`src/rtl/bus_arb_pkg.sv`:
```
// Shared types and helpers for the round-robin bus sequencer and related arbiters.
package bus_arb_pkg;

  localparam int BUS_ADDR_W = 32;
  localparam int BUS_DATA_W = 8;

  typedef enum logic [1:0] {
    ARB_IDLE = 2'd0,
    ARB_XFER = 2'd1,
    ARB_DONE = 2'd2
  } arb_state_t;

  typedef struct packed {
    logic                  we;
    logic [BUS_ADDR_W-1:0] addr;
    logic [BUS_DATA_W-1:0] wdata;
  } bus_req_t;

  // Round-robin successor of idx among n requesters.
  function automatic int rr_next(int idx, int n);
    return (idx + 1 >= n) ? 0 : idx + 1;
  endfunction

endpackage

```
`src/rtl/bus_rr_sequencer_if.sv`:
```
// Single-outstanding valid/ready bus; the follower returns read data alongside ready.
interface bus_rr_sequencer_if #(
  parameter int ADDR_WIDTH = bus_arb_pkg::BUS_ADDR_W,
  parameter int DATA_WIDTH = bus_arb_pkg::BUS_DATA_W
);
  logic                  valid;
  logic                  we;
  logic [ADDR_WIDTH-1:0] addr;
  logic [DATA_WIDTH-1:0] wdata;
  logic [DATA_WIDTH-1:0] rdata;
  logic                  ready;

  modport master (output valid, we, addr, wdata, input rdata, ready);
  modport slave  (input valid, we, addr, wdata, output rdata, ready);
endinterface

```
`src/rtl/rr_pick.sv`:
```
// Combinational round-robin pick: first request at or above the pointer, wrapping to bit 0.
module rr_pick #(
  parameter int N = 4,
  localparam int IW = (N > 1) ? $clog2(N) : 1
) (
  input  logic [N-1:0]  i_req,
  input  logic [IW-1:0] i_ptr,
  output logic [N-1:0]  o_gnt,
  output logic [IW-1:0] o_idx,
  output logic          o_any
);

  logic [N-1:0] w_hi;
  logic [N-1:0] w_sel;

  always_comb begin
    w_hi = '0;
    for (int i = 0; i < N; i++) begin
      w_hi[i] = i_req[i] && (i >= int'(i_ptr));
    end
    // Nothing at/above the pointer means the search wraps to the lowest request.
    w_sel = (|w_hi) ? w_hi : i_req;
  end

  always_comb begin
    o_gnt = '0;
    o_idx = '0;
    o_any = |i_req;
    for (int i = N - 1; i >= 0; i--) begin
      if (w_sel[i]) begin
        o_gnt    = '0;
        o_gnt[i] = 1'b1;
        o_idx    = IW'(i);
      end
    end
  end

endmodule

```
`src/rtl/bus_rr_sequencer.sv`:
```
// Round-robin sharing of one bus master port among N_REQ requesters, one transfer at a time.
// Accept at T, bus_valid from T+1, response one cycle after ready; timeout returns an error.
module bus_rr_sequencer
  import bus_arb_pkg::*;
#(
  parameter int N_REQ      = 4,
  parameter int ADDR_WIDTH = BUS_ADDR_W,
  parameter int DATA_WIDTH = BUS_DATA_W,
  parameter int TIMEOUT    = 255
) (
  input  logic                        clk,
  input  logic                        rst,
  input  logic [N_REQ-1:0]            i_req_valid,
  input  logic [N_REQ-1:0]            i_req_we,
  input  logic [N_REQ*ADDR_WIDTH-1:0] i_req_addr,
  input  logic [N_REQ*DATA_WIDTH-1:0] i_req_wdata,
  output logic [N_REQ-1:0]            o_req_ready,
  output logic [N_REQ-1:0]            o_resp_valid,
  output logic [DATA_WIDTH-1:0]       o_resp_rdata,
  output logic                        o_resp_err,
  output logic                        o_busy,
  bus_rr_sequencer_if.master          m_bus
);

  localparam int PW = (N_REQ > 1) ? $clog2(N_REQ) : 1;
  localparam int CW = $clog2(TIMEOUT + 1);
  localparam logic [CW-1:0] TO_MAX = CW'(TIMEOUT);

  localparam logic [1:0] S_IDLE = ARB_IDLE;
  localparam logic [1:0] S_XFER = ARB_XFER;
  localparam logic [1:0] S_DONE = ARB_DONE;

  logic [1:0]            r_state;
  logic [PW-1:0]         r_ptr;
  logic [PW-1:0]         r_owner;
  logic [CW-1:0]         r_cnt;
  logic                  r_we;
  logic [ADDR_WIDTH-1:0] r_addr;
  logic [DATA_WIDTH-1:0] r_wdata;
  logic [DATA_WIDTH-1:0] r_rdata;
  logic                  r_err;

  logic [N_REQ-1:0]      w_gnt;
  logic [PW-1:0]         w_idx;
  logic                  w_any;
  logic                  w_sel_we;
  logic [ADDR_WIDTH-1:0] w_sel_addr;
  logic [DATA_WIDTH-1:0] w_sel_wdata;

  rr_pick #(.N(N_REQ)) u_pick (
    .i_req (i_req_valid),
    .i_ptr (r_ptr),
    .o_gnt (w_gnt),
    .o_idx (w_idx),
    .o_any (w_any)
  );

  // One-hot grant steers the winner's request fields.
  always_comb begin
    w_sel_we    = 1'b0;
    w_sel_addr  = '0;
    w_sel_wdata = '0;
    for (int i = 0; i < N_REQ; i++) begin
      if (w_gnt[i]) begin
        w_sel_we    = i_req_we[i];
        w_sel_addr  = i_req_addr[i*ADDR_WIDTH +: ADDR_WIDTH];
        w_sel_wdata = i_req_wdata[i*DATA_WIDTH +: DATA_WIDTH];
      end
    end
  end

  always_ff @(posedge clk or posedge rst) begin
    if (rst) begin
      r_state <= S_IDLE;
      r_ptr   <= '0;
      r_owner <= '0;
      r_cnt   <= '0;
      r_we    <= 1'b0;
      r_addr  <= '0;
      r_wdata <= '0;
      r_rdata <= '0;
      r_err   <= 1'b0;
    end else begin
      case (r_state)
        S_IDLE: begin
          if (w_any) begin
            r_owner <= w_idx;
            r_we    <= w_sel_we;
            r_addr  <= w_sel_addr;
            r_wdata <= w_sel_wdata;
            r_cnt   <= '0;
            r_state <= S_XFER;
          end
        end
        S_XFER: begin
          // Ready on the final timeout cycle still completes the transfer.
          if (m_bus.ready) begin
            r_rdata <= r_we ? '0 : m_bus.rdata;
            r_err   <= 1'b0;
            r_state <= S_DONE;
          end else if (r_cnt == TO_MAX) begin
            r_rdata <= '0;
            r_err   <= 1'b1;
            r_state <= S_DONE;
          end else begin
            r_cnt <= r_cnt + 1'b1;
          end
        end
        S_DONE: begin
          r_ptr   <= PW'(rr_next(int'(r_owner), N_REQ));
          r_cnt   <= '0;
          r_rdata <= '0;
          r_err   <= 1'b0;
          r_state <= S_IDLE;
        end
        default: r_state <= S_IDLE;
      endcase
    end
  end

  always_comb begin
    o_resp_valid = '0;
    for (int i = 0; i < N_REQ; i++) begin
      o_resp_valid[i] = (r_state == S_DONE) && (r_owner == PW'(i));
    end
  end

  assign o_req_ready  = (r_state == S_IDLE) ? w_gnt : '0;
  assign o_resp_rdata = r_rdata;
  assign o_resp_err   = r_err;
  assign o_busy       = (r_state != S_IDLE);

  assign m_bus.valid  = (r_state == S_XFER);
  assign m_bus.we     = r_we;
  assign m_bus.addr   = r_addr;
  assign m_bus.wdata  = r_wdata;

endmodule

```
`src/flat_wrapper.sv`:
```
// flat-port wrapper written by rule: the top's interface ports become plain ports
module bus_rr_sequencer_flat import bus_arb_pkg::*;
#(
  parameter int N_REQ      = 4,
  parameter int ADDR_WIDTH = BUS_ADDR_W,
  parameter int DATA_WIDTH = BUS_DATA_W,
  parameter int TIMEOUT    = 255
)
  (clk, rst, i_req_valid, i_req_we, i_req_addr, i_req_wdata, o_req_ready, o_resp_valid, o_resp_rdata, o_resp_err, o_busy, m_bus_valid, m_bus_we, m_bus_addr, m_bus_wdata, m_bus_rdata, m_bus_ready);
  bus_rr_sequencer_if #(.ADDR_WIDTH(ADDR_WIDTH), .DATA_WIDTH(DATA_WIDTH)) m_bus_i ();
  input  logic clk;
  input  logic rst;
  input  logic [N_REQ-1:0] i_req_valid;
  input  logic [N_REQ-1:0] i_req_we;
  input  logic [N_REQ*ADDR_WIDTH-1:0] i_req_addr;
  input  logic [N_REQ*DATA_WIDTH-1:0] i_req_wdata;
  output logic [N_REQ-1:0] o_req_ready;
  output logic [N_REQ-1:0] o_resp_valid;
  output logic [DATA_WIDTH-1:0] o_resp_rdata;
  output logic o_resp_err;
  output logic o_busy;
  output wire logic [$bits(m_bus_i.valid)-1:0] m_bus_valid;
  output wire logic [$bits(m_bus_i.we)-1:0] m_bus_we;
  output wire logic [$bits(m_bus_i.addr)-1:0] m_bus_addr;
  output wire logic [$bits(m_bus_i.wdata)-1:0] m_bus_wdata;
  input wire logic [$bits(m_bus_i.rdata)-1:0] m_bus_rdata;
  input wire logic [$bits(m_bus_i.ready)-1:0] m_bus_ready;
  assign m_bus_valid = m_bus_i.valid;
  assign m_bus_we = m_bus_i.we;
  assign m_bus_addr = m_bus_i.addr;
  assign m_bus_wdata = m_bus_i.wdata;
  assign m_bus_i.rdata = m_bus_rdata;
  assign m_bus_i.ready = m_bus_ready;
  bus_rr_sequencer #(.N_REQ(N_REQ), .ADDR_WIDTH(ADDR_WIDTH), .DATA_WIDTH(DATA_WIDTH), .TIMEOUT(TIMEOUT)) u_core (.clk(clk), .rst(rst), .i_req_valid(i_req_valid), .i_req_we(i_req_we), .i_req_addr(i_req_addr), .i_req_wdata(i_req_wdata), .o_req_ready(o_req_ready), .o_resp_valid(o_resp_valid), .o_resp_rdata(o_resp_rdata), .o_resp_err(o_resp_err), .o_busy(o_busy), .m_bus(m_bus_i));
endmodule
```
`config.mk`:
```
export PLATFORM = asap7
export DESIGN_NAME = bus_rr_sequencer_flat
export DESIGN_NICKNAME = d
export VERILOG_FILES = /design/src/rtl/bus_arb_pkg.sv /design/src/rtl/bus_rr_sequencer_if.sv /design/src/rtl/rr_pick.sv /design/src/rtl/bus_rr_sequencer.sv /design/src/flat_wrapper.sv
export SDC_FILE = /design/constraint.sdc
export NUM_CORES = 1
export LEC_CHECK = 0
export ABC_AREA = 1
export ABC_CLOCK_PERIOD_IN_PS = 454
export BUFFER_PORTS_ARGS = -buffer_cell BUFx2_ASAP7_75t_R
export CORE_MARGIN = 1
export CORE_UTILIZATION = 30
export CORNER = WC
export CTS_BUF_LIST = BUFx4_ASAP7_75t_R BUFx8_ASAP7_75t_R
export DETAILED_ROUTE_END_ITERATION = 8
export HOLD_SLACK_MARGIN = 6.0
export PLACE_DENSITY = 0.56
export SLEW_MARGIN = 10
export SYNTH_ARGS = -nofsm -noshare
export SYNTH_HDL_FRONTEND = slang
export SYNTH_SLANG_ARGS = --single-unit
```
`constraint.sdc`:
```
# times in ps, capacitances in fF
create_clock -name clk -period 454 [get_ports clk]
set_input_delay 22.7 -clock clk [delete_from_list [all_inputs] [get_ports clk]]
set_output_delay 22.7 -clock clk [all_outputs]
set_load 1 [all_outputs]
```
* After elaboration in Yosys (flattened, before gate mapping)
Cells that the tools add are included.
** Word-level totals
- Bits in registers :: 64
- Bits in latches :: 0
- Memory bits (writable) :: 0
- ROM bits :: 0
- Input port bits :: 179
- Output and inout port bits :: 60
- Logic and storage cells :: 81
- Memories :: 0
** Cells by class
- $add $sub $neg :: 2
- Multiply operators :: 0
- Div/mod/pow operators :: 0
- Order comparisons :: 4
- Eq/ne operators :: 10
- Shifts and indexed selects :: 0
- Mux-type cells :: 38
- Bitwise gates (word level) :: 0
- Reduce and logical (&&, ||, !) cells :: 18
** Operators by type and width (number)
- 32-bit two-way mux :: 4
- 8-bit two-way mux :: 10
- 8-bit case mux with 3 select lines :: 1
- 4-bit two-way mux :: 5
- 2-bit two-way mux :: 8
- 8-bit case mux with 2 select lines :: 1
- 8-bit by 1-bit adder with 8-bit output, second input constant :: 1
- 8-bit equality test, second input constant :: 1
- 4-bit OR reduction :: 2
- 1-bit logical AND :: 7
- 2-bit equality test, second input constant :: 3
- 1-bit two-way mux :: 6
- 2-bit inequality test, second input constant :: 3
- 2-bit AND reduction :: 3
- 2-bit by 1-bit equality test with 1-bit output, second input constant :: 2
- 1-bit by 2-bit greater-or-equal comparator with 1-bit output, first input constant :: 2
- 2-bit zero test :: 2
- 2-bit case mux with 2 select lines :: 1
- 4-bit AND reduction :: 1
- 2-bit nonzero test :: 2
- 2-bit by 1-bit adder with 3-bit output, second input constant :: 1
- 3-bit greater-or-equal comparator, second input constant :: 1
- 3-bit two-way mux :: 1
- 3-bit by 1-bit inequality test with 1-bit output, second input constant :: 1
- 3 further kinds :: 3

* Logic depth before layout (Yosys ltp)
Gate-level depths: netlist of run 1.
- Depth after elaboration :: 11
- Gate-level depth with buffers :: 10
- Mapped depth without buffers :: 9

* Hierarchy
Synthesis of run 1 repeated with hierarchy kept, for this count alone.
** Second synthesis, totals
- Cells, all modules :: 676
- Area total of the unflattened synthesis :: 79.621 µm²
** Modules (own cells, without submodules)
- bus_rr_sequencer :: times used 1, cells each 653, area an instance 77.449 µm², seq. area each 24.261 µm²
- rr_pick :: times used 1, cells each 23, area an instance 2.172 µm², seq. area each 0.000 µm²

* Worst setup path after synthesis of run 1
No wires, ideal clock.
- Path kind :: register to register
- Start :: register u_core.r_ptr[1]
- End :: register u_core.r_addr[10], in the netlist u_core.m_bus.addr[10]
- Setup time :: 36.2 ps
- Arrival :: 406.3 ps
- Required time :: 417.8 ps
- Setup slack :: 11.5 ps
- Cell stages (with the launch flop) :: 10
- Buffers on the path :: 1
- Clock period less this slack :: 442.5 ps
- Cells stage by stage :: DFFASRHQNx1 > INVx1 > AO21x2 > AOI21x1 > NOR2x1 > OAI21x1 > BUFx2 > OAI21x1 > NOR2x1 > AOI21x1
** On the way
- Word-level cells in the longest chain between the ends :: 11
- Elaborated cells between the ends (all ways) :: 15
** Ends and longest elaborated chain
- start, declared :: RTL line bus_rr_sequencer.sv:34 : logic [PW-1:0] r_ptr;
- start signal, assigned :: RTL line bus_rr_sequencer.sv:110 : r_ptr <= PW'(rr_next(int'(r_owner), N_REQ));
- 1-bit by 2-bit greater-or-equal comparator with 1-bit output or 2-bit greater-or-equal comparator (tied branches) :: RTL line rr_pick.sv:19 : w_hi[i] = i_req[i] && (i >= int'(i_ptr));
- 1-bit logical AND :: RTL line rr_pick.sv:19
- 4-bit OR reduction :: RTL line rr_pick.sv:22 : w_sel = (|w_hi) ? w_hi : i_req;
- 3-bit two-way mux (*) :: RTL line rr_pick.sv:22
- 4-bit two-way mux (2 in series) :: RTL line rr_pick.sv:30 : if (w_sel[i]) begin
- 4-bit two-way mux (*) :: RTL line rr_pick.sv:30
- 32-bit two-way mux (3 in series) :: RTL line bus_rr_sequencer.sv:64 : if (w_gnt[i]) begin
- 32-bit two-way mux (*) :: RTL line bus_rr_sequencer.sv:64
- end signal, assigned :: RTL line bus_rr_sequencer.sv:89 : r_addr <= w_sel_addr;
- end, declared :: RTL line bus_rr_sequencer.sv:38 : logic [ADDR_WIDTH-1:0] r_addr;
Mark *: on every way between the ends. The rest lies on a longest branch, timed or not.
A chain may end at the register's enable or synchronous reset.

* Worst setup path after layout of run 1
- Start :: register u_core.r_ptr[1]
- End :: output o_req_ready[1]
** On the way
- Word-level cells in the longest chain between the ends :: 8
- Elaborated cells between the ends (all ways) :: 12
** Ends and longest elaborated chain
- 1-bit by 2-bit greater-or-equal comparator with 1-bit output or 2-bit greater-or-equal comparator (tied branches) :: RTL line rr_pick.sv:19
- 1-bit logical AND :: RTL line rr_pick.sv:19
- 4-bit OR reduction :: RTL line rr_pick.sv:22
- 3-bit two-way mux (*) :: RTL line rr_pick.sv:22
- 4-bit two-way mux (2 in series) :: RTL line rr_pick.sv:30
- 4-bit two-way mux (*) :: RTL line rr_pick.sv:30
- 4-bit two-way mux (*) :: RTL line bus_rr_sequencer.sv:128 : assign o_req_ready = (r_state == S_IDLE) ? w_gnt : '0;
- end, declared :: RTL line flat_wrapper.sv:17 : output logic [N_REQ-1:0] o_req_ready;
Marks and branches as above.

==> flow_summary_export.csv, run 1 <==
group,metric,value,unit
final_layout,final_cell_area,128,um2
sta,worst_slack,-2.56,ps
critical_path,startpoint_type,"flip-flop",
synthesis,synthFlopType,"DFFASRHQNx1",
drt,wl_m4,255,um
clocking,clk_pin_slew,36,ps
die,dieWidth,18.2,um
drt,wl_m3,1200,um
place,portBuffers,238,
die,die_area,331,um2
die,die_h,18.2,um
place,placed_cell_area,103,um2
synthesis,synth_top_area_cell,"DFFASRHQNx1",
global_routing,grt_pass1_vias,7560,
critical_path,critPathRequiredTime,431,ps
final_layout,nets,1419,
drt,vias,7823,
drt,routed_wl,2480,um
final_layout,area_growth,62.0,%
final_layout,layout-drive-gt1-share,0.500,
drt,ant_nets,0,
sta,tightest_slew,198,ps
sta,period_needed,457,ps
drt,initialDrtViolationCount,110,
clocking,cts.sinks,64,
drt,vias_per_cell,5.74,
sta,rsz0062_at_grt,"true",
critical_path,r2r_slack,2,ps
drt,routedLengthm2,888,um
sta,finalClockSkew,6.74,ps
hold_path,min_path_type,"in2reg",
die,num_rows,59,
synthesis,syn_inst,676,
critical_path,end_kind,"primary output",
clocking,cts.path.max_buffers,2,
sta,slew_viol_final,0,
synthesis,netlist_top_cells_count,"INVx1, AOI21x1, OAI21x1",
critical_path,r2r_start,"u_core.r_ptr[1]$_DFFE_PP0P_",
synthesis,ys_ff_latch,64,
synthesis,synth_area_leaders,"DFFASRHQNx1, AOI21x1, OAI21x1, INVx1, NOR3x1",
synthesis,yosys.cell_types.count,27,
place,hpwl,1720,um
critical_path,r2r-end,"u_core.m_bus.addr[16]$_DFFE_PP0P_",
global_routing,use_m3,0.177,
die,start_util,0.306,
status,status,"finished with violations",
pwr,power,1.07,mW
clocking,cts-buffers-inserted,9,
die,core,257,um2
global_routing,grt_overflow_total,0,
global_routing,grt_pass1_wl,3630,um
drt,wl_per_cell,1.82,um
clocking,cts_max_level,3,
global_routing,track_usage,0.0863,
synthesis,ys_warn_count,1,
status,violations,"setup timing",
sta,clock.fmax,2190,MHz
pwr,leakagePower,1330,nW
synthesis,yosysMostFrequentCell,"INVx1",
critical_path,path_max_fanout,3,
critical_path,arrival,434,ps
global_routing,grtUsagem4,0.0293,
global_routing,m2_usage,0.184,
sta,finalCritPeriodShare,1.01,
hold_path,min_to,"u_core.m_bus.addr[4]$_DFFE_PP0P_",
place,gp_congestion,0.549,
hold_path,hold_depth,6,
drt,drc,0,
pwr,ir_drop,2.89,mV
global_routing,grt.busiest_layer,"M2",
clocking,cts_root_buf,"BUFx4",
synthesis,syn-mean-instance-area,0.116,um2
sta,timing_hold_violations_final,0,
synthesis,async_reset_ff_frac,1.00,
clocking,insertion_delay,92,ps
run,maxCapViolations,0,
clocking,cts_tree,"built",
critical_path,critPathKind,"reg2out",
global_routing,grt_max_degree,38,
synthesis,syn_area,78.7,um2
sta,setup_violations,2,
pwr,power_density,8390,nW/um2
synthesis,synth_top_area_share,0.308,
synthesis,seq_area_frac_synth,0.308,
hold_path,hp-start,"i_req_addr[36]",
critical_path,r2r_cells,10,
die,ios,239,
final_layout,num_antenna_cells,0,
sta,slew_headroom,0.382,
drt,drtPass1Iterations,3,
==> metal layers <==
layer  up-vias  share of wire
M4         148           0.10
M1        3118              -
M3         490           0.48
M2        4067           0.36
M5           0          0.057
M6           0              0
M7           -              0
==> repair_timing <==
| item | CTS | global route |
|---|---|---|
| pin swaps | 6 | 22 |
| resized for setup | 14 | 52 |
| gates cloned | 1 | 6 |
| setup endpoints to repair | 12 | 63 |
| hold buffers | 224 | 11 |
| hold endpoints to repair | 87 | 10 |
| setup buffers | 9 | 5 |
==> per-stage QoR <==
step | worst slack (ps) | setup TNS [ps] | utilization | hold WS [ps] | cells
6_report | -2.56 | -4.72 | 0.496 | 9.32 | 1363
5_1_grt | -28.6 | -559 | 0.496 | 6.03 | 1363
4_1_cts | -8.64 | -45.6 | 0.474 | -10.6 | 1341
3_5_place_dp | 4.59 | 0 | 0.400 | 55.5 | 1091
3_3_place_gp | 8.74 | 0 | 0.400 | 55.3 | 1091
2_1_floorplan | 11.5 | 0 | - | 15.3 | 739
==> where the power goes <==
part           total, mW  internal, mW  switching, mW
clock             0.0936        0.0429         0.0507
sequential         0.248         0.216         0.0317
combinational      0.728         0.330          0.397
==> sequential cells by signal, summed over array words and instances (netlist names) <==
name and count:
u_core.o_resp_rdata 8, u_core.r_owner 2, u_core.r_cnt 8, u_core.o_resp_err 1, u_core.r_state 2, u_core.m_bus.addr 32, u_core.r_ptr 2, u_core.m_bus.we 1
u_core.m_bus.wdata 8
==> worst max-delay path, cell delays in order, from the launching register on <==
cell and delay (ps):
DFFASRHQNx1 104, BUFx3 41, AOI21x1 25, AOI21x1 31, BUFx6f 35, OAI21x1 25, BUFx10 40, NOR2x2 12
BUFx3 28
==> how the worst max path moves through the flow <==
stage | start | to | slack [ps]
after floorplan | u_core.r_ptr[1]$_DFFE_PP0P_ | u_core.m_bus.addr[10]$_DFFE_PP0P_ | 11
after global placement | u_core.r_ptr[1]$_DFFE_PP0P_ | u_core.m_bus.wdata[2]$_DFFE_PP0P_ | 9
after detailed placement | u_core.r_ptr[1]$_DFFE_PP0P_ | u_core.m_bus.wdata[2]$_DFFE_PP0P_ | 5
after CTS | u_core.r_ptr[1]$_DFFE_PP0P_ | o_req_ready[1] | -9
after global routing | u_core.r_ptr[1]$_DFFE_PP0P_ | o_req_ready[2] | -29
final | u_core.r_ptr[1]$_DFFE_PP0P_ | o_req_ready[1] | -3
==> cell type report <==
type                            instances  area [um2]
Clock buffer                           11        1.27
Clock inverter                          5       0.365
Fill cell                            1341         130
Inverter                              170        7.63
Multi-Input combinational cell        409        46.6
Sequential cell                        64        24.3
Tap cell                              118        3.44
Tie cell                               64        2.80
Timing Repair Buffer                  522        41.2
==> cells by family after synthesis <==
group	count (synthesis)	synth area share
AOI/OAI and AO/OA	170	0.249
buffers and inverters	203	0.131
DFF	64	0.308
other	1	0.000555
and+or+nand+nor	238	0.311
==> cells in the final DEF (no fill, tap or decap), types with 11 or more instances in the layout <==
master | synthesis | layout
OAI21x1 | 69 | 69
AND3x1 | 13 | 13
NOR3x1 | 42 | 26
NOR2x1 | 52 | 50
TIEHIx1 | 1 | 64
DFFASRHQNx1 | 64 | 64
AND2x2 | 49 | 49
BUFx2 | 21 | 485
NOR3x2 | 0 | 16
BUFx6f | 4 | 14
NAND2x1 | 64 | 64
INVx1 | 166 | 163
AOI21x1 | 87 | 87
BUFx3 | 8 | 11
Note: power is estimated with default switching activity, not from simulation.
==> run 2, diff against run 1 <==
- ABC_CLOCK_PERIOD_IN_PS: 454 -> 410
- clock period: 454 -> 410 ps (I/O delays scaled with it)
==> flow_summary_export.csv, run 2 (synthesized netlist as in run 1, its figures left out) <==
group,metric,value,unit
final_layout,layout_commonest_cell,"BUFx2",
sta,clock.fmax,2060,MHz
drt,routed_wl,2600,um
clocking,cts_tree,"built",
critical_path,cp_cell_sequence,"INVx1 > AO21x2 > AOI21x1 > NOR2x1 > BUFx3 > NOR2x2 > BUFx3 > AND3x1 > BUFx3",
sta,period_needed,485,ps
final_layout,fillCellCount,1296,
sta,finalCritPeriodShare,1.18,
pwr,p_seq_frac,0.218,
critical_path,crit_family,"buffers and inverters",
die,start_util,0.306,
sta,tightest_slew,164,ps
pwr,power,1.26,mW
place,gp_congestion,0.546,
clocking,cts_root_buf,"BUFx4",
critical_path,startpoint_type,"flip-flop",
place,portBuffers,238,
sta,finalClockSkew,5.78,ps
clocking,cts_max_level,3,
pwr,p_comb_frac,0.704,
critical_path,arrival,464,ps
place,hpwl,1750,um
drt,wl_per_cell,1.83,um
clocking,cts-buffers-inserted,9,
pwr,clkPwrFrac,0.078,
die,dieWidth,18.2,um
pwr,power_density,9290,nW/um2
hold_path,min_path_type,"in2async",
final_layout,fin_util,0.528,
critical_path,path_buf_inv,4,
final_layout,final_cells,1416,
critical_path,crit_top_cell,"BUFx3",
place,placed_cell_area,105,um2
sta,setup_violations,48,
drt,top_layer,"M5",
die,ios,239,
drt,drc,0,
pwr,leakagePower,1480,nW
drt,ant_nets,0,
drt,wl_m3,1270,um
global_routing,track_usage,0.0913,
critical_path,path_max_fanout,3,
final_layout,largest_reg_flops,32,
pwr,ir_drop,5.36,mV
critical_path,cp_slowest_cell,"DFFASRHQNx1",
run,maxCapViolations,0,
sta,worst_slack,-74.6,ps
clocking,cts.path.max_buffers,2,
drt,vias_per_cell,5.76,
sta,slew_viol_final,0,
drt,wl_m4,230,um
die,die_h,18.2,um
critical_path,critPathRequiredTime,390,ps
sta,rsz0062_at_grt,"true",
die,num_rows,59,
place,dpl_worst_slack,-17.0,ps
drt,initialDrtViolationCount,71,
drt,vias,8153,
global_routing,grt_max_degree,32,
final_layout,layout-drive-gt1-share,0.545,
drt,routedLengthm2,954,um
critical_path,critPathKind,"reg2out",
die,die_area,331,um2
global_routing,grt_pass1_vias,7946,
critical_path,cpPeakStageDelay,97,ps
final_layout,num_antenna_cells,0,
place,dp.cells,1110,
sta,timing_hold_violations_final,0,
final_layout,nets,1474,
final_layout,area_growth,72.5,%
sta,whs,8.97,ps
clocking,insertion_delay,91,ps
critical_path,end_kind,"primary output",
sta,slew_headroom,0.489,
final_layout,final_cell_area,136,um2
final_layout,layout_common_cells,"BUFx2, INVx1, AOI21x1",
die,core,257,um2
clocking,cts.sinks,64,
status,status,"finished with violations",
clocking,clk_pin_slew,32,ps
pwr,switching_power,0.554,mW
sta,setup_tns,-1972,ps
pwr,swShare,0.439,
global_routing,grt_pass1_wl,3840,um
status,violations,"setup timing",
pwr,internal_power,0.707,mW
drt,drtPass1Iterations,4,
global_routing,grt_overflow_total,0,
[run 2: cell count changes in the layout (fill, tap and decap cells not counted), moves of 2 or more]
cell,delta
BUFx10,-2
BUFx12f,+12
BUFx2,+30
BUFx3,+6
BUFx4,+3
BUFx6f,+9
BUFx8,-2
INVx3,-3
NAND2x1,-31
NAND2x2,+31
[run 2: final timing paths]
kind                                                     from                                 end  slack, ps  depth (start not counted)
max in group asynchronous                                 rst   u_core.m_bus.addr[21]$_DFFE_PP0P_        272                          5
min in group clk                               i_req_addr[37]    u_core.m_bus.addr[5]$_DFFE_PP0P_          9                          6
setup / recovery                  u_core.r_ptr[1]$_DFFE_PP0P_                      o_req_ready[2]        -75                          9
hold / removal                                            rst  u_core.o_resp_rdata[5]$_DFFE_PP0P_          9                          4
hold reg to reg            u_core.o_resp_rdata[2]$_DFFE_PP0P_  u_core.o_resp_rdata[2]$_DFFE_PP0P_         96                          3
setup reg to reg                  u_core.r_ptr[1]$_DFFE_PP0P_   u_core.m_bus.addr[11]$_DFFE_PP0P_        -55                         12
[run 2: final cells by class]
| class | instances | area [um2] | area share |
|---|---|---|---|
| Inverter | 170 | 7.63 | 0.0561 |
| Timing Repair Buffer | 577 | 47.7 | 0.351 |
| Sequential cell | 64 | 24.3 | 0.179 |
| Tie cell | 64 | 2.80 | 0.0206 |
| Multi-Input combinational cell | 409 | 48.5 | 0.357 |
| Clock buffer | 13 | 1.40 | 0.0103 |
| Clock inverter | 1 | 0.0583 | 0.000429 |
| Tap cell | 118 | 3.44 | 0.0253 |
[run 2: power groups by stage]
stage,logic (mW),clock network [mW],registers (mW)
4_1_cts,0.850,0.101,0.275
6_report,0.889,0.0988,0.274
5_1_grt,0.933,0.106,0.279
2_1_floorplan,0.539,0,0.275
3_5_place_dp,0.728,0,0.278
3_3_place_gp,0.727,0,0.278
[run 2: what timing repair did]
item / CTS / global route
pin swaps: 47 / 47
hold buffers: 230 / 27
resized for setup: 94 / 48
endpoints found under the hold margin: 80 / 26
endpoints found under the setup margin: 52 / 67
gates cloned: 9 / 4
setup buffers: 13 / 12
[run 2: worst min-delay path: stages]
cell   delay (ps)
BUFx2          23
BUFx2          26
BUFx2          29
INVx3          53
[run 2: layer usage]
layer | global-route usage | vias to the layer above
M1 | - | 3226
M2 | 0.198 | 4333
M3 | 0.188 | 452
M4 | 0.0277 | 142
M5 | 0.0309 | 0
M6 | 0 | 0
M7 | 0 | -
==> run 3, diff against run 2 <==
- ABC_AREA: 1 -> 0
- PLACE_DENSITY: 0.56 -> 0.59
==> flow_summary_export.csv, run 3 <==
group,metric,value,unit
final_layout,nets,1123,
sta,clock.fmax,2280,MHz
critical_path,path_max_fanout,11,
final_layout,final_cells,1052,
synthesis,syn_inst,435,
critical_path,end_kind,"flip-flop",
global_routing,grt_pass1_vias,6808,
drt,wl_m3,1070,um
sta,timing_hold_violations_final,0,
final_layout,layout_commonest_cell,"BUFx2",
critical_path,r2r_cells,8,
sta,finalCritPeriodShare,1.07,
sta,worst_slack,-29.5,ps
status,violations,"setup timing",
clocking,cts_tree,"built",
drt,initialDrtViolationCount,125,
sta,tightest_slew,196,ps
synthesis,syn_area,60.3,um2
global_routing,grt_max_degree,48,
synthesis,async_reset_ff_frac,1.00,
place,placed_cell_area,82.6,um2
run,maxCapViolations,0,
drt,vias_per_cell,6.55,
sta,finalClockSkew,7.07,ps
die,die_h,16.2,um
final_layout,layout_common_cells,"BUFx2, AO21x1, DFFASRHQNx1, TIEHIx1, INVx1",
clocking,cts.path.max_buffers,2,
critical_path,arrival,525,ps
final_layout,num_antenna_cells,0,
synthesis,synthFlopType,"DFFASRHQNx1",
drt,vias,6893,
critical_path,r2r_start,"u_core.r_ptr[0]$_DFFE_PP0P_",
sta,setup_violations,45,
critical_path,crit_path_end,"u_core.m_bus.addr[31]$_DFFE_PP0P_",
critical_path,r2r_slack,-29,ps
die,die_area,262,um2
synthesis,synth_area_leaders,"DFFASRHQNx1, AO21x1, AO222x2, OA21x2, INVx1",
critical_path,startpoint_type,"flip-flop",
critical_path,critPathKind,"reg2reg",
sta,setup_tns,-1055,ps
final_layout,largest_reg_flops,32,
pwr,leakagePower,1100,nW
clocking,cts_root_buf,"BUFx4",
synthesis,seq_area_frac_synth,0.402,
clocking,cts_max_level,3,
sta,whs,12.7,ps
final_layout,final_cell_area,100,um2
drt,ant_nets,0,
clocking,cts-buffers-inserted,9,
pwr,ir_drop,2.50,mV
clocking,clk_pin_slew,34,ps
drt,routedLengthm2,708,um
hold_path,min_path_type,"in2reg",
global_routing,grt_overflow_total,0,
status,status,"finished with violations",
die,start_util,0.304,
place,hpwl,1510,um
drt,routed_wl,2220,um
drt,wl_per_cell,2.11,um
final_layout,layout-drive-gt1-share,0.637,
critical_path,critPathRequiredTime,496,ps
sta,slew_headroom,0.388,
global_routing,grt_pass1_wl,3280,um
drt,drtPass1Iterations,6,
die,num_rows,52,
critical_path,r2r-end,"u_core.m_bus.addr[31]$_DFFE_PP0P_",
pwr,power_density,10000,nW/um2
place,portBuffers,238,
synthesis,ys_ff_latch,64,
clocking,cts.sinks,64,
sta,slew_viol_final,0,
die,core,199,um2
synthesis,synth_top_area_cell,"DFFASRHQNx1",
die,dieWidth,16.2,um
synthesis,syn-mean-instance-area,0.139,um2
global_routing,track_usage,0.0983,
die,ios,239,
clocking,insertion_delay,91,ps
synthesis,synth_top_area_share,0.402,
final_layout,area_growth,66.3,%
place,gp_congestion,0.600,
drt,wl_m4,257,um
synthesis,ys_warn_count,1,
synthesis,yosysMostFrequentCell,"AO21x1",
sta,rsz0062_at_grt,"true",
sta,period_needed,439,ps
place,dp.cells,836,
synthesis,yosys.cell_types.count,35,
drt,drc,0,
synthesis,netlist_top_cells_count,"AO21x1, DFFASRHQNx1, INVx1",
critical_path,crit_path_start,"u_core.r_ptr[0]$_DFFE_PP0P_",
run 3: kinds of logic (layout without fill, tap and decap cells):
kind of cell | Yosys count | count (layout) | share of synthesized area
XOR/XNOR | 1 | 1 | 0.00266
AND/OR/NAND/NOR | 54 | 56 | 0.0834
buffers and inverters | 100 | 548 | 0.115
other | 1 | 64 | 0.000725
AO/OA/AOI/OAI | 215 | 215 | 0.397
flip-flops | 64 | 64 | 0.402
run 3: metal layers:
| metal | track usage | share of wire | vias up |
|---|---|---|---|
| M1 | - | - | 2548 |
| M6 | 0 | 0 | 2 |
| M7 | 0.00130 | 0.0013 | - |
| M4 | 0.0381 | 0.12 | 170 |
| M3 | 0.201 | 0.48 | 587 |
| M5 | 0.0513 | 0.084 | 2 |
| M2 | 0.191 | 0.32 | 3584 |
run 3: cell type report:
type                            count  area (um2)
Tap cell                          104        3.03
Clock inverter                      3       0.204
Clock buffer                       12        1.37
Timing Repair Buffer              469        36.1
Inverter                           64        2.95
Multi-Input combinational cell    272        29.6
Sequential cell                    64        24.3
Fill cell                        1007        98.3
Tie cell                           64        2.80
run 3: report_power, final:
group / switching (mW) / internal, mW / total [mW]
registers: 0.0252 / 0.237 / 0.262
clock network: 0.0517 / 0.0489 / 0.101
logic: 0.276 / 0.364 / 0.642
run 3: repair_timing:
| item | 4_1_cts | 5_1_grt |
|---|---|---|
| resized for setup | 27 | 8 |
| pin swaps | 4 | 4 |
| hold endpoints to repair | 88 | 12 |
| hold buffers | 173 | 12 |
| setup buffers | 11 | 3 |
| cloned | 0 | 2 |
| setup endpoints to repair | 34 | 47 |
run 3: per-stage QoR:
| stage | total power [mW] | utilization | setup slack, ps |
|---|---|---|---|
| after detailed placement | 0.843 | 0.416 | -6.74 |
| final | 1.00 | 0.505 | -29.5 |
| after global routing | 1.04 | 0.505 | -42.2 |
| after floorplan | 0.711 | - | 3.61 |
| after CTS | 0.992 | 0.496 | -27.1 |
| after global placement | 0.839 | 0.416 | 1.31 |
run 3: worst max-delay path, stage by stage, from the launching register on:
cell and delay (ps):
DFFASRHQNx1 106, BUFx3 44, AO22x2 40, OA211x2 52, BUFx6f 31, BUFx2 33
BUFx12f 30, AO222x2 60, OA21x2 38
run 3: how the worst min path moves through the flow:
stage / start / endpoint / slack, ps / cells past startpoint
3_5_place_dp: m_bus_ready / u_core.o_resp_err$_DFFE_PP0P_ / 61 / 2
2_1_floorplan: m_bus_rdata[0] / u_core.o_resp_rdata[0]$_DFFE_PP0P_ / 51 / 2
5_1_grt: i_req_addr[22] / u_core.m_bus.addr[22]$_DFFE_PP0P_ / 7 / 4
6_report: i_req_addr[22] / u_core.m_bus.addr[22]$_DFFE_PP0P_ / 13 / 4
4_1_cts: i_req_wdata[10] / u_core.m_bus.wdata[2]$_DFFE_PP0P_ / 1 / 3
3_3_place_gp: m_bus_ready / u_core.o_resp_err$_DFFE_PP0P_ / 61 / 2
